--- config.mk ---
export PLATFORM = ihp-sg13g2
export DESIGN_NAME = reflex_gate_sequencer
export DESIGN_NICKNAME = d
export VERILOG_FILES = /design/src/rtl/reflex_gate_sequencer.sv
export SDC_FILE = /design/constraint.sdc
export NUM_CORES = 1
export LEC_CHECK = 0
export BUFFER_PORTS_ARGS = -buffer_cell sg13g2_buf_2
export CORE_ASPECT_RATIO = 1.1
export CORE_MARGIN = 18
export CORE_UTILIZATION = 55
export CTS_CLUSTER_SIZE = 7
export DETAILED_ROUTE_END_ITERATION = 7
export GPL_TIMING_DRIVEN = 0
export PLACE_DENSITY = 0.83
export SYNTH_ARGS = -nofsm -noshare
export SYNTH_HDL_FRONTEND = slang
export SYNTH_SLANG_ARGS = --single-unit
--- constraint.sdc ---
create_clock -name clk -period 3.6 [get_ports clk]
set_input_delay 0.54 -clock clk [delete_from_list [all_inputs] [get_ports clk]]
set_output_delay 0.54 -clock clk [all_outputs]
set_load 0.01 [all_outputs]
--- src/rtl/reflex_gate_sequencer.sv ---
// Shared iterative reflex-gate evaluator for NUM_CH round-robin channels.
// Define REFLEX_SEQ_COOLDOWN_EN to add a global reflex refractory counter.
module reflex_gate_sequencer #(
    parameter int NUM_CH          = 4,
    parameter int CONST_WIDTH     = 64,
    parameter int COOLDOWN_CYCLES = 16
) (
    input  logic                   clk,
    input  logic                   rst_n,
    input  logic [CONST_WIDTH-1:0] packed_const,
    input  logic                   const_load,
    input  logic [NUM_CH-1:0]      req_valid,
    output logic [NUM_CH-1:0]      req_ready,
    input  logic [NUM_CH*32-1:0]   dt_us,
    input  logic [NUM_CH*16-1:0]   dphi_e4,
    input  logic [NUM_CH*16-1:0]   qsfs_e4,
    input  logic [NUM_CH*16-1:0]   tse_e4,
    output logic                   res_valid,
    input  logic                   res_ready,
    output logic [2:0]             res_ch,
    output logic                   res_trusted,
    output logic                   res_reflex,
    output logic                   res_cfg_err,
    output logic                   busy
);

    typedef enum logic [1:0] {IDLE, MOD, CMP, OUT} state_t;

    state_t state_q, state_d;

    logic [CONST_WIDTH-1:0] act_const, pend_const;
    logic                   pend_flag;
    logic [2:0]             last_grant, ch_q;
    logic                   dt_neg;
    logic [31:0]            dvd_q;
    logic [32:0]            rem_q;
    logic [4:0]             bit_cnt;
    logic [15:0]            dphi_q, qsfs_q, tse_q;

    logic [27:0] mu;
    logic [15:0] pi_t;
    logic [7:0]  eps_ph, eps_t;

    assign mu     = act_const[59:32];
    assign pi_t   = act_const[31:16];
    assign eps_ph = act_const[15:8];
    assign eps_t  = act_const[7:0];

    logic unused_alpha;
    assign unused_alpha = ^act_const[63:60];

    logic       grant_any, take, hs, cool_ok;
    logic [2:0] grant_idx;

    // Later iterations are closer to last_grant+1, so they win.
    always_comb begin
        grant_any = 1'b0;
        grant_idx = '0;
        for (int i = NUM_CH; i >= 1; i--) begin
            if (req_valid[(int'(last_grant) + i) % NUM_CH]) begin
                grant_any = 1'b1;
                grant_idx = 3'((int'(last_grant) + i) % NUM_CH);
            end
        end
    end

    assign take = rst_n & (state_q == IDLE) & ~pend_flag & grant_any;
    assign hs   = (state_q == OUT) & res_ready;
    assign busy = (state_q != IDLE);

    always_comb begin
        for (int i = 0; i < NUM_CH; i++) begin
            req_ready[i] = take && (grant_idx == 3'(i));
        end
    end

    logic [31:0] dt_sel;
    logic [32:0] trial, rem_next;
    logic        timing_ok, phase_ok, fid_ok, trusted;

    assign dt_sel   = dt_us[32*grant_idx +: 32];
    assign trial    = {rem_q[31:0], dvd_q[31]};
    assign rem_next = (trial >= {5'd0, mu}) ? trial - {5'd0, mu} : trial;

    assign timing_ok = ~dt_neg & (mu != '0) & (rem_q < {25'd0, eps_t});
    assign phase_ok  = $signed({dphi_q[15], dphi_q}) < $signed({9'd0, eps_ph});
    assign fid_ok    = (qsfs_q >= pi_t);
    assign trusted   = timing_ok & phase_ok & fid_ok;

    always_comb begin
        state_d = state_q;
        unique case (state_q)
            IDLE:    if (take) state_d = MOD;
            MOD:     if (bit_cnt == 5'd31) state_d = CMP;
            CMP:     state_d = OUT;
            OUT:     if (res_ready) state_d = IDLE;
            default: state_d = IDLE;
        endcase
    end

    always_ff @(posedge clk or negedge rst_n) begin
        if (!rst_n) state_q <= IDLE;
        else        state_q <= state_d;
    end

    always_ff @(posedge clk or negedge rst_n) begin
        if (!rst_n) begin
            act_const   <= '0;
            pend_const  <= '0;
            pend_flag   <= 1'b0;
            last_grant  <= 3'(NUM_CH - 1);
            ch_q        <= '0;
            dt_neg      <= 1'b0;
            dvd_q       <= '0;
            rem_q       <= '0;
            bit_cnt     <= '0;
            dphi_q      <= '0;
            qsfs_q      <= '0;
            tse_q       <= '0;
            res_valid   <= 1'b0;
            res_ch      <= '0;
            res_trusted <= 1'b0;
            res_reflex  <= 1'b0;
            res_cfg_err <= 1'b0;
        end else begin
            if (state_q == IDLE && pend_flag) begin
                act_const <= pend_const;
                pend_flag <= 1'b0;
            end
            // A load in the apply cycle stays pending for the next one.
            if (const_load) begin
                pend_const <= packed_const;
                pend_flag  <= 1'b1;
            end
            if (take) begin
                ch_q    <= grant_idx;
                dt_neg  <= dt_sel[31];
                dvd_q   <= dt_sel[31] ? (~dt_sel + 32'd1) : dt_sel;
                rem_q   <= '0;
                bit_cnt <= '0;
                dphi_q  <= dphi_e4[16*grant_idx +: 16];
                qsfs_q  <= qsfs_e4[16*grant_idx +: 16];
                tse_q   <= tse_e4[16*grant_idx +: 16];
            end
            if (state_q == MOD) begin
                rem_q   <= rem_next;
                dvd_q   <= {dvd_q[30:0], 1'b0};
                bit_cnt <= bit_cnt + 5'd1;
            end
            if (state_q == CMP) begin
                res_valid   <= 1'b1;
                res_ch      <= ch_q;
                res_trusted <= trusted;
                res_reflex  <= trusted & (tse_q != '0) & cool_ok;
                res_cfg_err <= (mu == '0);
            end
            if (hs) begin
                res_valid  <= 1'b0;
                last_grant <= ch_q;
            end
        end
    end

`ifdef REFLEX_SEQ_COOLDOWN_EN
    logic [31:0] cool_q;

    always_ff @(posedge clk or negedge rst_n) begin
        if (!rst_n) begin
            cool_q <= '0;
        end else if (hs && res_reflex) begin
            cool_q <= 32'(COOLDOWN_CYCLES);
        end else if (cool_q != '0) begin
            cool_q <= cool_q - 32'd1;
        end
    end

    assign cool_ok = (cool_q == '0);
`else
    localparam int unused_cool = COOLDOWN_CYCLES;
    assign cool_ok = 1'b1;
`endif

endmodule
# Yosys cells after proc, flatten, opt, wreduce, memory -nomap -nowiden
# Index checks and enable logic that the tools add are counted.
# classes
n_addsub	7
magnitude_cmp	8
eq_ne	10
shifts	4
n_mux	36
bitwise	16
n_reduce_logical	19
# op_table
operator	count
$shiftx 64x8->16	3
$shiftx 128x9->32	1
$mux 33	3
$mux 32	3
$ge 33x28->1	1
$lt 33x8->1	1
$sub 33x28->33	1
$add 32x1->32 const B	1
$not 32->32	1
$logic_not 28->1	1
$reduce_bool 28->1	1
$ge 16x16->1	1
$lt 16x9->1	1
$lt 3x4->1 const B	4
$mux 1	16
$reduce_bool 16->1	1
$mux 3	4
$mux 5	2
$and 1x1->1	9
$bmux 1 s2	4
$pmux 2 s4	1
$reduce_bool 2->1	4
$reduce_or 2->1	4
$eq 3x2->1 const B	2
other kinds (15)	30
# word_totals
regBits	254
input_bits	392
output_inout_bits	12
word_cells	118

# Logic depth before layout (Yosys ltp)
# Gate-level depths: netlist of run 1.
# logic_depth
ltp_word	16
ltp_mapped	17
mapped_depth_nobuf	12

# Worst setup path before layout of run 1
# No wires, ideal clock.
# synth_path
path_kind	input to output
start	input port req_valid[1]
end	output port req_ready[0]
arrival_time_ns	2.356
t_required_ns	3.060
path_slack_ns	0.704
path_stages	11
path_buffers	7
cell_sequence	buf_8 -> and2_2 -> nand2b_1 -> a221oi_1 -> buf_4 -> buf_4 -> buf_2 -> buf_2 -> buf_1 -> buf_2 -> and3_1
# synth_via
elab_chain_len	9
word_cells_on_any_way	23
classes_between	mux: 20; bitwise: 1; reduce/logical: 2
# synth_rtl
element	line_no	text
from (decl)	12	input logic [NUM_CH-1:0] req_valid,
$bmux 1 s2	60	if (req_valid[(int'(last_grant) + i) % NUM_CH]) begin
$mux 1 (not written as such) (2 in a row)	60	
$mux 3 / $mux 1 (equally long branches) (4 in a row)	60	
$logic_not 3->1 / $and 1x1->1 (equally long branches)	73, 67	
$logic_and 1x1->1 *	73	req_ready[i] = take && (grant_idx == 3'(i));
to (decl)	13	output logic [NUM_CH-1:0] req_ready,
# Every way passes the cells marked *; elsewhere a longest branch is shown, timed or not. The select of a mux whose other input is x is not followed.

# Worst setup path in the final report of run 1
# layout_path
start	input port req_valid[1]
end	output port req_ready[2]
# layout_via
elab_chain_len	9
word_cells_on_any_way	23
classes_between	eq/ne: 1; mux: 20; bitwise: 1; reduce/logical: 1
# layout_rtl
element	line_no
$bmux 1 s2	60
$mux 1 (not written as such) (2 in a row)	60
$mux 3 / $mux 1 (equally long branches) (4 in a row)	60
$eq 3x2->1 / $and 1x1->1 (equally long branches)	73, 67
$logic_and 1x1->1 *	73
# Marks and branches as above.

==> results.toml, run 1 <==
[status]
status = "finished, final reports clean"

[die]
dieHeight_um = 268.9
well_tap_count = 0
rows = 61
ios = 404
die_w_um = 247.8
start_util = 0.5571
coreArea_mm2 = 0.04870
die_area_mm2 = 0.06663

[setup_path]
r2r_setup_slack_ns = 0.42
reg2reg_from = "last_grant[0]$_DFFE_PN1P_"
startpoint_type = "primary input"
worstSetupPathType = "in -> out"
endpoint_kind = "output pin"
r2r_cells = 16
worstPathMaxFanout = 8
crit_required_ns = 3.06
arrival_ns = 2.96
r2r_end = "dphi_q[15]$_DFFE_PN0P_"

[min_path]
hold_path.startpoint = "ch_q[0]$_DFFE_PN0P_"
hp-class = "reg -> reg"
min_to = "last_grant[0]$_DFFE_PN1P_"
worstHoldPathCells = 1

[clock_tree]
cts_root_buffer = "buf_8"
cts_setup_buffers = 0
clock_path_buffers = 3
cts.reportedPaths.clkPinSlew_ns = 0.02
hold_buffers = 0
clock_latency_ns = 0.31
cts_tree = "built"
clock-sinks = 252
htree_levels = 3
numCtsBuffers = 45

[logic_synthesis]
synth.avg_cell_area_um2 = 18.74
syn_area_mm2 = 0.02713
postSynthCellCount = 1448
syn_nets = 1840
synth_seq_cells = 252
synthDistinctLibCells = 34
ys_seq_area_frac = 0.4551
ys_warn_count = 1
synth_ff_type = "dfrbpq_1"

[drt]
dr_wl_metal3_um = 29070
wl_um = 68490
wl_per_cell_um = 34.06
dr_total_vias = 13580
wl_metal4_um = 4342
detail_route.vias_per_cell = 6.752
drt_iter0_markers = 1094
drc = 0
dr.pass1.iters = 5
antenna_left = 0
drt-metal2-wl_um = 35070

[power_and_ir_drop]
ir_drop_mv = 7.675
leakagePower_nw = 1212
p_total_mw = 14.15
p_per_area_mw_per_mm2 = 420.4

[sta]
fanout_violations = 0
fin_crit_ns = 3.503
setup_viol = 0
setup_tns_ns = 0
worst_pin_slew_ns = 0.4654
max_freq_mhz = 285.5
max-slew-margin-rel = 0.8144
setup_slack_ns = 0.09697
whs_ns = 0.2952
finalHoldViolCount = 0
skew_ns = 0.01603
min_period_over_period = 0.9731
drv_slew = 0
rsz0062_at_grt = "false"

[grt]
grt_pass1_vias = 13730
grt_max_degree = 11
grt.overflow.total = 0
track_usage = 0.1323
antenna_found_initial = 0
grt_pass1_wl_um = 101900

[final_layout]
drive_above_1_share = 0.2387
insertedDiodeCount = 0
stdcell_area_mm2 = 0.03365
instances_no_fill = 2011
synthToLayoutAreaGrowth_pct = 24.04
nNetsFinal = 2401
fin_util = 0.6911

[placed_design]
place_area_mm2 = 0.03157
gp_congestion = 0.6535
place_ws_ns = -0.9144
place_inst = 1961
port_buffers = 396
dp_hpwl_um = 56310

[flow_run]
maxCapViolations = 0
## layout by cell type, fill, tap and decap left out, drive strengths merged, types with 19 or more instances in the layout
cell and n:
nand4 22, nor2 79, buf 717, nand3 47, and2 19, xnor2 54, xor2 25, mux2 165
o21ai 136, nor2b 31, nor3 26, nand2b 56, a22oi 48, dfrbpq 252, nand2 75, mux4 79
a21oi 32, inv 61, nor4 30
## where the power goes
| part | switching (mW) | internal, mW | total [mW] |
|---|---|---|---|
| Combinational | 2.99 | 2.86 | 5.85 |
| Sequential | 0.337 | 5.31 | 5.64 |
| Clock | 0.861 | 1.79 | 2.65 |
## registers in the layout, indices dropped and copies added, names as in the netlist
register     cells
act_const       60
pend_const      60
rem_q           33
dvd_q           32
dphi_q          16
qsfs_q          16
tse_q           16
bit_cnt          5
ch_q             2
last_grant       2
res_ch           2
state_q          2
dt_neg           1
pend_flag        1
res_cfg_err      1
res_reflex       1
res_trusted      1
res_valid        1
## synthesized netlist by cell type, types with 2 or more instances
master / count / area [um^2]
a21o_1: 13 / 165.1
a21oi_1: 32 / 290.3
a221oi_1: 15 / 217.7
a22oi_1: 48 / 520.7
and2_1: 18 / 163.3
and3_1: 6 / 76.20
and4_1: 2 / 29.03
buf_1: 135 / 979.8
buf_2: 14 / 127.0
buf_4: 4 / 58.06
dfrbpq_1: 252 / 12350
inv_1: 61 / 332.0
mux2_1: 165 / 2994
mux4_1: 79 / 3010
nand2_1: 75 / 544.3
nand2b_1: 56 / 508.0
nand3_1: 47 / 426.4
nand3b_1: 5 / 63.50
nand4_1: 22 / 239.5
nor2_1: 79 / 573.4
nor2b_1: 30 / 272.2
nor3_1: 26 / 235.9
nor4_1: 27 / 293.9
nor4_2: 3 / 65.32
o21ai_1: 136 / 1234
or2_1: 9 / 81.65
or3_1: 3 / 38.10
or4_1: 3 / 43.55
xnor2_1: 54 / 783.8
xor2_1: 25 / 362.9
## worst max-delay path by stage
stage / from / end / slack (ns) / cells past startpoint
after global placement: rst_n / req_ready[0] / -1.28 / 7
after floorplan: req_valid[1] / req_ready[0] / 0.70 / 11
after global routing: req_valid[1] / req_ready[0] / 0.003 / 17
final: req_valid[1] / req_ready[2] / 0.1 / 17
after CTS: req_valid[1] / req_ready[0] / 0.002 / 17
after detailed placement: req_valid[1] / req_ready[0] / -0.91 / 17
## timing repair
item | in CTS | in global routing
resized for setup | 12 | 4
endpoints found under the hold margin | 0 | 0
endpoints found under the setup margin | 44 | 3
## area by class of cell
cell class	count	area (um^2)
fill	2147	15050
multi-input combinational	980	13260
sequential	252	12350
timing repair buffer	514	4494
clock buffer	49	2027
buffer	154	1190
inverter	61	332.0
tie	1	7.258
## critical path: stages
cell and delay [ns]:
buf_8 0.06, and2_2 0.09, nand2b_1 0.08, a221oi_1 0.20, buf_4 0.19, buf_4 0.13, buf_4 0.17, buf_2 0.14
buf_4 0.17, buf_2 0.11, buf_2 0.20, buf_2 0.19, buf_4 0.18, buf_2 0.13, buf_4 0.16, and3_1 0.13
buf_2 0.09
## cells by family after synthesis
group,Yosys count,synth area share
simple gates,413,0.1356
flops,252,0.4551
compound gates,244,0.08949
mux,244,0.2213
buf+inv,215,0.05605
xor+xnor,79,0.04227
other cells,1,0.0002675
## metal layers
layer,up-vias,global-route usage,part of all wire
Metal3,642,0.1987,0.42
Metal1,6568,-,-
Metal5,-,0,0.000088
Metal2,6365,0.3379,0.51
Metal4,4,0.008220,0.063
Note: power is estimated with default switching activity, not from simulation.
==> run 2, diff against run 1 <==
--- a/config.mk
+++ b/config.mk
@@ -6,13 +6,14 @@
 export NUM_CORES = 1
 export LEC_CHECK = 0
 export BUFFER_PORTS_ARGS = -buffer_cell sg13g2_buf_2
+export CAP_MARGIN = 5
 export CORE_ASPECT_RATIO = 1.1
 export CORE_MARGIN = 18
-export CORE_UTILIZATION = 55
+export CORE_UTILIZATION = 45
 export CTS_CLUSTER_SIZE = 7
 export DETAILED_ROUTE_END_ITERATION = 7
 export GPL_TIMING_DRIVEN = 0
-export PLACE_DENSITY = 0.83
+export PLACE_DENSITY = 0.7
 export SYNTH_ARGS = -nofsm -noshare
 export SYNTH_HDL_FRONTEND = slang
 export SYNTH_SLANG_ARGS = --single-unit
==> results.toml, run 2 (same netlist as run 1, synthesis figures left out) <==
[setup_path]
crit_chain = "buf_8, and2_2, nand2b_1, a221oi_1, buf_4, buf_4, buf_4, buf_2, buf_4, buf_2, buf_2, buf_2, buf_4, buf_2, buf_4, and3_1, buf_2"
r2r_end = "dphi_q[15]$_DFFE_PN0P_"
arrival_ns = 2.92
critPathTopFamily = "buffers and inverters"
max_stage_delay_ns = 0.20
crit_buf_inv = 13
crit_slowest_cell = "buf_2"
path_depth = 17
worstSetupPathType = "in -> out"
crit_required_ns = 3.06
crit_end = "req_ready[2]"
reg2reg_from = "last_grant[0]$_DFFE_PN1P_"
startpoint_type = "primary input"
endpoint_kind = "output pin"
crit_path_start = "req_valid[1]"
worstPathMaxFanout = 8
r2r_setup_slack_ns = 0.49
r2r_cells = 16

[die]
dieHeight_um = 293.5
well_tap_count = 0
die_area_mm2 = 0.07929
coreArea_mm2 = 0.05920
rows = 67
ios = 404
die_w_um = 270.1
start_util = 0.4583

[clock_tree]
clock_path_buffers = 3
htree_levels = 3
cts_setup_buffers = 0
cts_root_buffer = "buf_8"
clock_latency_ns = 0.31
numCtsBuffers = 45
cts_tree = "built"
clock-sinks = 252
cts.reportedPaths.clkPinSlew_ns = 0.02

[sta]
finalHoldViolCount = 0
worst_pin_slew_ns = 0.5152
drv_slew = 0
max_freq_mhz = 288.8
max-slew-margin-rel = 0.7945
setup_viol = 0
min_period_over_period = 0.9618
skew_ns = 0.01220
fanout_violations = 0
fin_crit_ns = 3.462
rsz0062_at_grt = "false"

[min_path]
worstHoldPathCells = 2
hp-class = "reg -> reg"

[final_layout]
synthToLayoutAreaGrowth_pct = 24.00
top_regs = "act_const x60, pend_const x60, rem_q x33"
drive_above_1_share = 0.2388
stdcell_area_mm2 = 0.03364
insertedDiodeCount = 0
instances_no_fill = 2010
final_common_cell = "buf_2"
layout_common_cells = "buf_2, dfrbpq_1, buf_1"
nNetsFinal = 2400

[status]
status = "finished, final reports clean"

[grt]
grt_pass1_wl_um = 101000
antenna_found_initial = 0
grt.overflow.total = 0
grt_max_degree = 9
grt_pass1_vias = 13610
track_usage = 0.1101

[drt]
detail_route.vias_per_cell = 6.504
drt_iter0_markers = 843
wl_um = 67960
antenna_left = 0
dr_total_vias = 13070
wl_per_cell_um = 33.81
dr.pass1.iters = 5
drc = 0

[placed_design]
dp_hpwl_um = 56300
place_inst = 1961
port_buffers = 396
gp_congestion = 0.6615
place_area_mm2 = 0.03157

[power_and_ir_drop]
leakagePower_nw = 1848
p_per_area_mw_per_mm2 = 418.5
p_total_mw = 14.08
ir_drop_mv = 11.84

[flow_run]
maxCapViolations = 0
## run 2: final cells by class
class	count	area [um^2]
clock buffers	49	2027
flip-flops and latches	252	12350
fillers	3082	25560
plain buffers	154	1190
repair buffers	513	4482
tie cells	1	7.258
inverters	61	332.0
multi-input cells	980	13260
## run 2: worst min path at each step
stage / startpoint / to / slack, ns
6_report: res_valid$_DFFE_PN0P_ / res_valid$_DFFE_PN0P_ / 0.29
5_1_grt: ch_q[1]$_DFFE_PN0P_ / last_grant[1]$_DFFE_PN1P_ / 0.31
4_1_cts: res_valid$_DFFE_PN0P_ / res_valid$_DFFE_PN0P_ / 0.30
3_5_place_dp: res_valid$_DFFE_PN0P_ / res_valid$_DFFE_PN0P_ / 0.29
3_3_place_gp: bit_cnt[3]$_DFFE_PN0P_ / bit_cnt[3]$_DFFE_PN0P_ / 0.28
2_1_floorplan: dt_neg$_DFFE_PN0P_ / dt_neg$_DFFE_PN0P_ / 0.26
## run 2: report_power, final
group | internal, mW | switching [mW] | total, mW
Sequential | 5.31 | 0.333 | 5.64
Combinational | 2.86 | 2.92 | 5.78
Clock | 1.79 | 0.862 | 2.65
Total | 9.96 | 4.12 | 14.1
## run 2: layer usage
metal / part of all wire / track usage / routed length [um] / vias up
Metal5: 0.00024 / 0 / 16 / -
Metal4: 0.031 / 0.002069 / 2093 / 3
Metal3: 0.45 / 0.1757 / 30380 / 332
Metal2: 0.52 / 0.2730 / 35470 / 6175
Metal1: - / - / - / 6564
## run 2: per-stage QoR
stage	TNS [ns]	util	worst slack, ns	hold WS [ns]
2_1_floorplan	0	-	0.7043	0.2623
3_3_place_gp	-149.49	0.5190	-1.399	0.2781
3_5_place_dp	-30.23	0.5333	-0.8866	0.2875
4_1_cts	0	0.5681	0.02620	0.2951
5_1_grt	0	0.5682	0.02997	0.3135
6_report	0	0.5682	0.1376	0.2940
## run 2: repair_timing
item,in CTS,in global routing
resized for setup,11,4
hold buffers,0,0
pin swaps,0,0
endpoints found under the setup margin,43,3
## run 2: worst register-to-register path: stages (launching register included)
cell      delay [ns]
dfrbpq_1        0.19
and2_2          0.10
nand2b_1        0.08
a221oi_1        0.17
buf_4           0.18
buf_4           0.13
buf_4           0.17
buf_2           0.14
buf_4           0.17
buf_2           0.11
buf_2           0.20
buf_2           0.17
buf_4           0.16
buf_2           0.14
buf_1           0.36
mux4_1          0.36
mux2_1          0.13
==> run 3, diff against run 2 <==
--- a/config.mk
+++ b/config.mk
@@ -7,13 +7,16 @@
 export LEC_CHECK = 0
 export BUFFER_PORTS_ARGS = -buffer_cell sg13g2_buf_2
 export CAP_MARGIN = 5
+export CELL_PAD_IN_SITES_DETAIL_PLACEMENT = 1
+export CELL_PAD_IN_SITES_GLOBAL_PLACEMENT = 1
 export CORE_ASPECT_RATIO = 1.1
 export CORE_MARGIN = 18
-export CORE_UTILIZATION = 45
+export CORE_UTILIZATION = 44
 export CTS_CLUSTER_SIZE = 7
 export DETAILED_ROUTE_END_ITERATION = 7
 export GPL_TIMING_DRIVEN = 0
-export PLACE_DENSITY = 0.7
+export PLACE_DENSITY_LB_ADDON = 0.1
+export SLEW_MARGIN = 20
 export SYNTH_ARGS = -nofsm -noshare
 export SYNTH_HDL_FRONTEND = slang
 export SYNTH_SLANG_ARGS = --single-unit
==> results.toml, run 3 (same netlist as run 1, synthesis figures left out) <==
[status]
status = "finished, final reports clean"

[sta]
skew_ns = 0.01208
setup_tns_ns = 0
rsz0062_at_grt = "false"
max-slew-margin-rel = 0.7834
max_freq_mhz = 291.0
worst_pin_slew_ns = 0.5430
fanout_violations = 0
setup_viol = 0
fin_crit_ns = 3.436
finalHoldViolCount = 0
min_period_over_period = 0.9546
drv_slew = 0

[die]
coreArea_mm2 = 0.06070
start_util = 0.4469
die_area_mm2 = 0.08086
ios = 404
dieHeight_um = 296.4
well_tap_count = 0
die_w_um = 272.8
rows = 68

[drt]
dr_total_vias = 12820
detail_route.vias_per_cell = 6.376
wl_per_cell_um = 35.75
drc = 0
dr.pass1.iters = 5
drt_iter0_markers = 688
wl_um = 71890
antenna_left = 0

[grt]
grt_max_degree = 9
track_usage = 0.1138
grt_pass1_wl_um = 106300
antenna_found_initial = 0
grt_pass1_vias = 14340
grt.overflow.total = 0

[clock_tree]
cts_root_buffer = "buf_8"
cts.reportedPaths.clkPinSlew_ns = 0.02
hold_buffers = 0
numCtsBuffers = 45
clock-sinks = 252
cts_tree = "built"
clock_path_buffers = 3
htree_levels = 3
clock_latency_ns = 0.31

[placed_design]
gp_congestion = 0.6369
place_area_mm2 = 0.03158
dp_hpwl_um = 59430
place_inst = 1962
port_buffers = 396

[power_and_ir_drop]
p_per_area_mw_per_mm2 = 421.7
p_total_mw = 14.19
ir_drop_mv = 21.12
leakagePower_nw = 1747

[final_layout]
fin_util = 0.5544
stdcell_area_mm2 = 0.03365
nNetsFinal = 2401
instances_no_fill = 2011
top_regs = "act_const x60, pend_const x60, rem_q x33"
drive_above_1_share = 0.2387
final_common_cell = "buf_2"
synthToLayoutAreaGrowth_pct = 24.04
insertedDiodeCount = 0
layout_common_cells = "buf_2, dfrbpq_1, buf_1"

[setup_path]
max_stage_delay_ns = 0.19
cpMostUsedCell = "buf_4"
worstPathMaxFanout = 8
crit_buf_inv = 13
crit_end = "req_ready[0]"
reg2reg_from = "last_grant[0]$_DFFE_PN1P_"
crit_path_start = "req_valid[1]"
crit_chain = "buf_8, and2_2, nand2b_1, a221oi_1, buf_4, buf_4, buf_4, buf_2, buf_4, buf_2, buf_4, buf_1, buf_4, buf_2, buf_4, and3_1, buf_2"
crit_slowest_cell = "buf_4"
critPathTopFamily = "buffers and inverters"
r2r_end = "qsfs_q[14]$_DFFE_PN0P_"
startpoint_type = "primary input"
path_depth = 17
arrival_ns = 2.90
r2r_cells = 17
r2r_setup_slack_ns = 0.40
endpoint_kind = "output pin"
crit_required_ns = 3.06
worstSetupPathType = "in -> out"

[min_path]
hp-class = "reg -> reg"

[flow_run]
maxCapViolations = 0
-- run 3: changes by cell type in the layout (fill, tap and decap cells not counted) --
cell,delta
buf_1,+1
buf_2,-1
buf_4,+1
-- run 3: through the flow --
stage          hold slack (ns)  setup slack, ns
2_1_floorplan           0.2623           0.7043
3_3_place_gp            0.2764           -1.393
3_5_place_dp            0.2779          -0.9168
4_1_cts                 0.2873          0.01645
5_1_grt                 0.2972          0.04099
6_report                0.2862           0.1636
-- run 3: what timing repair did --
item                                    CTS  global route
resized for setup                         9             7
setup buffers                             0             0
endpoints found under the setup margin   44             4
pin swaps                                 0             0
-- run 3: area by class of cell --
cell class                 count  area [um^2]
buffer                       154         1188
fill                        3880        27050
multi-input combinational    980        13260
timing repair buffer         514         4496
inverter                      61        332.0
clock buffer                  49         2027
sequential                   252        12350
tie                            1        7.258
-- run 3: worst min path at each step --
stage                           start                     end  slack [ns]  depth (start not counted)
6_report       bit_cnt[3]$_DFFE_PN0P_  bit_cnt[3]$_DFFE_PN0P_        0.29                          2
5_1_grt        bit_cnt[3]$_DFFE_PN0P_  bit_cnt[3]$_DFFE_PN0P_        0.30                          2
4_1_cts        bit_cnt[3]$_DFFE_PN0P_  bit_cnt[3]$_DFFE_PN0P_        0.29                          2
3_5_place_dp   bit_cnt[3]$_DFFE_PN0P_  bit_cnt[3]$_DFFE_PN0P_        0.28                          2
3_3_place_gp   bit_cnt[3]$_DFFE_PN0P_  bit_cnt[3]$_DFFE_PN0P_        0.28                          2
2_1_floorplan      dt_neg$_DFFE_PN0P_      dt_neg$_DFFE_PN0P_        0.26                          2
-- run 3: layer usage --
layer,track usage,wire [um],share of wire,vias up
Metal1,-,-,-,6574
Metal2,0.2696,37560,0.52,6104
Metal3,0.1890,33030,0.46,143
Metal4,0.003374,1290,0.018,2
Metal5,0,11,0.00015,-
-- run 3: power breakdown --
part / internal [mW] / switching, mW
clock: 1.79 / 0.884
sequential: 5.31 / 0.322
combinational: 2.86 / 3.03
total: 9.96 / 4.23
-- run 3: worst reg2reg max path, delay by kind of cell (launching register included) --
family                 cells  stage delay (ns)
AO/OA/AOI/OAI              2             0.22
buffers and inverters     11             2.00
flip-flops                 1             0.18
multiplexers               1             0.42
AND/OR/NAND/NOR            3             0.25
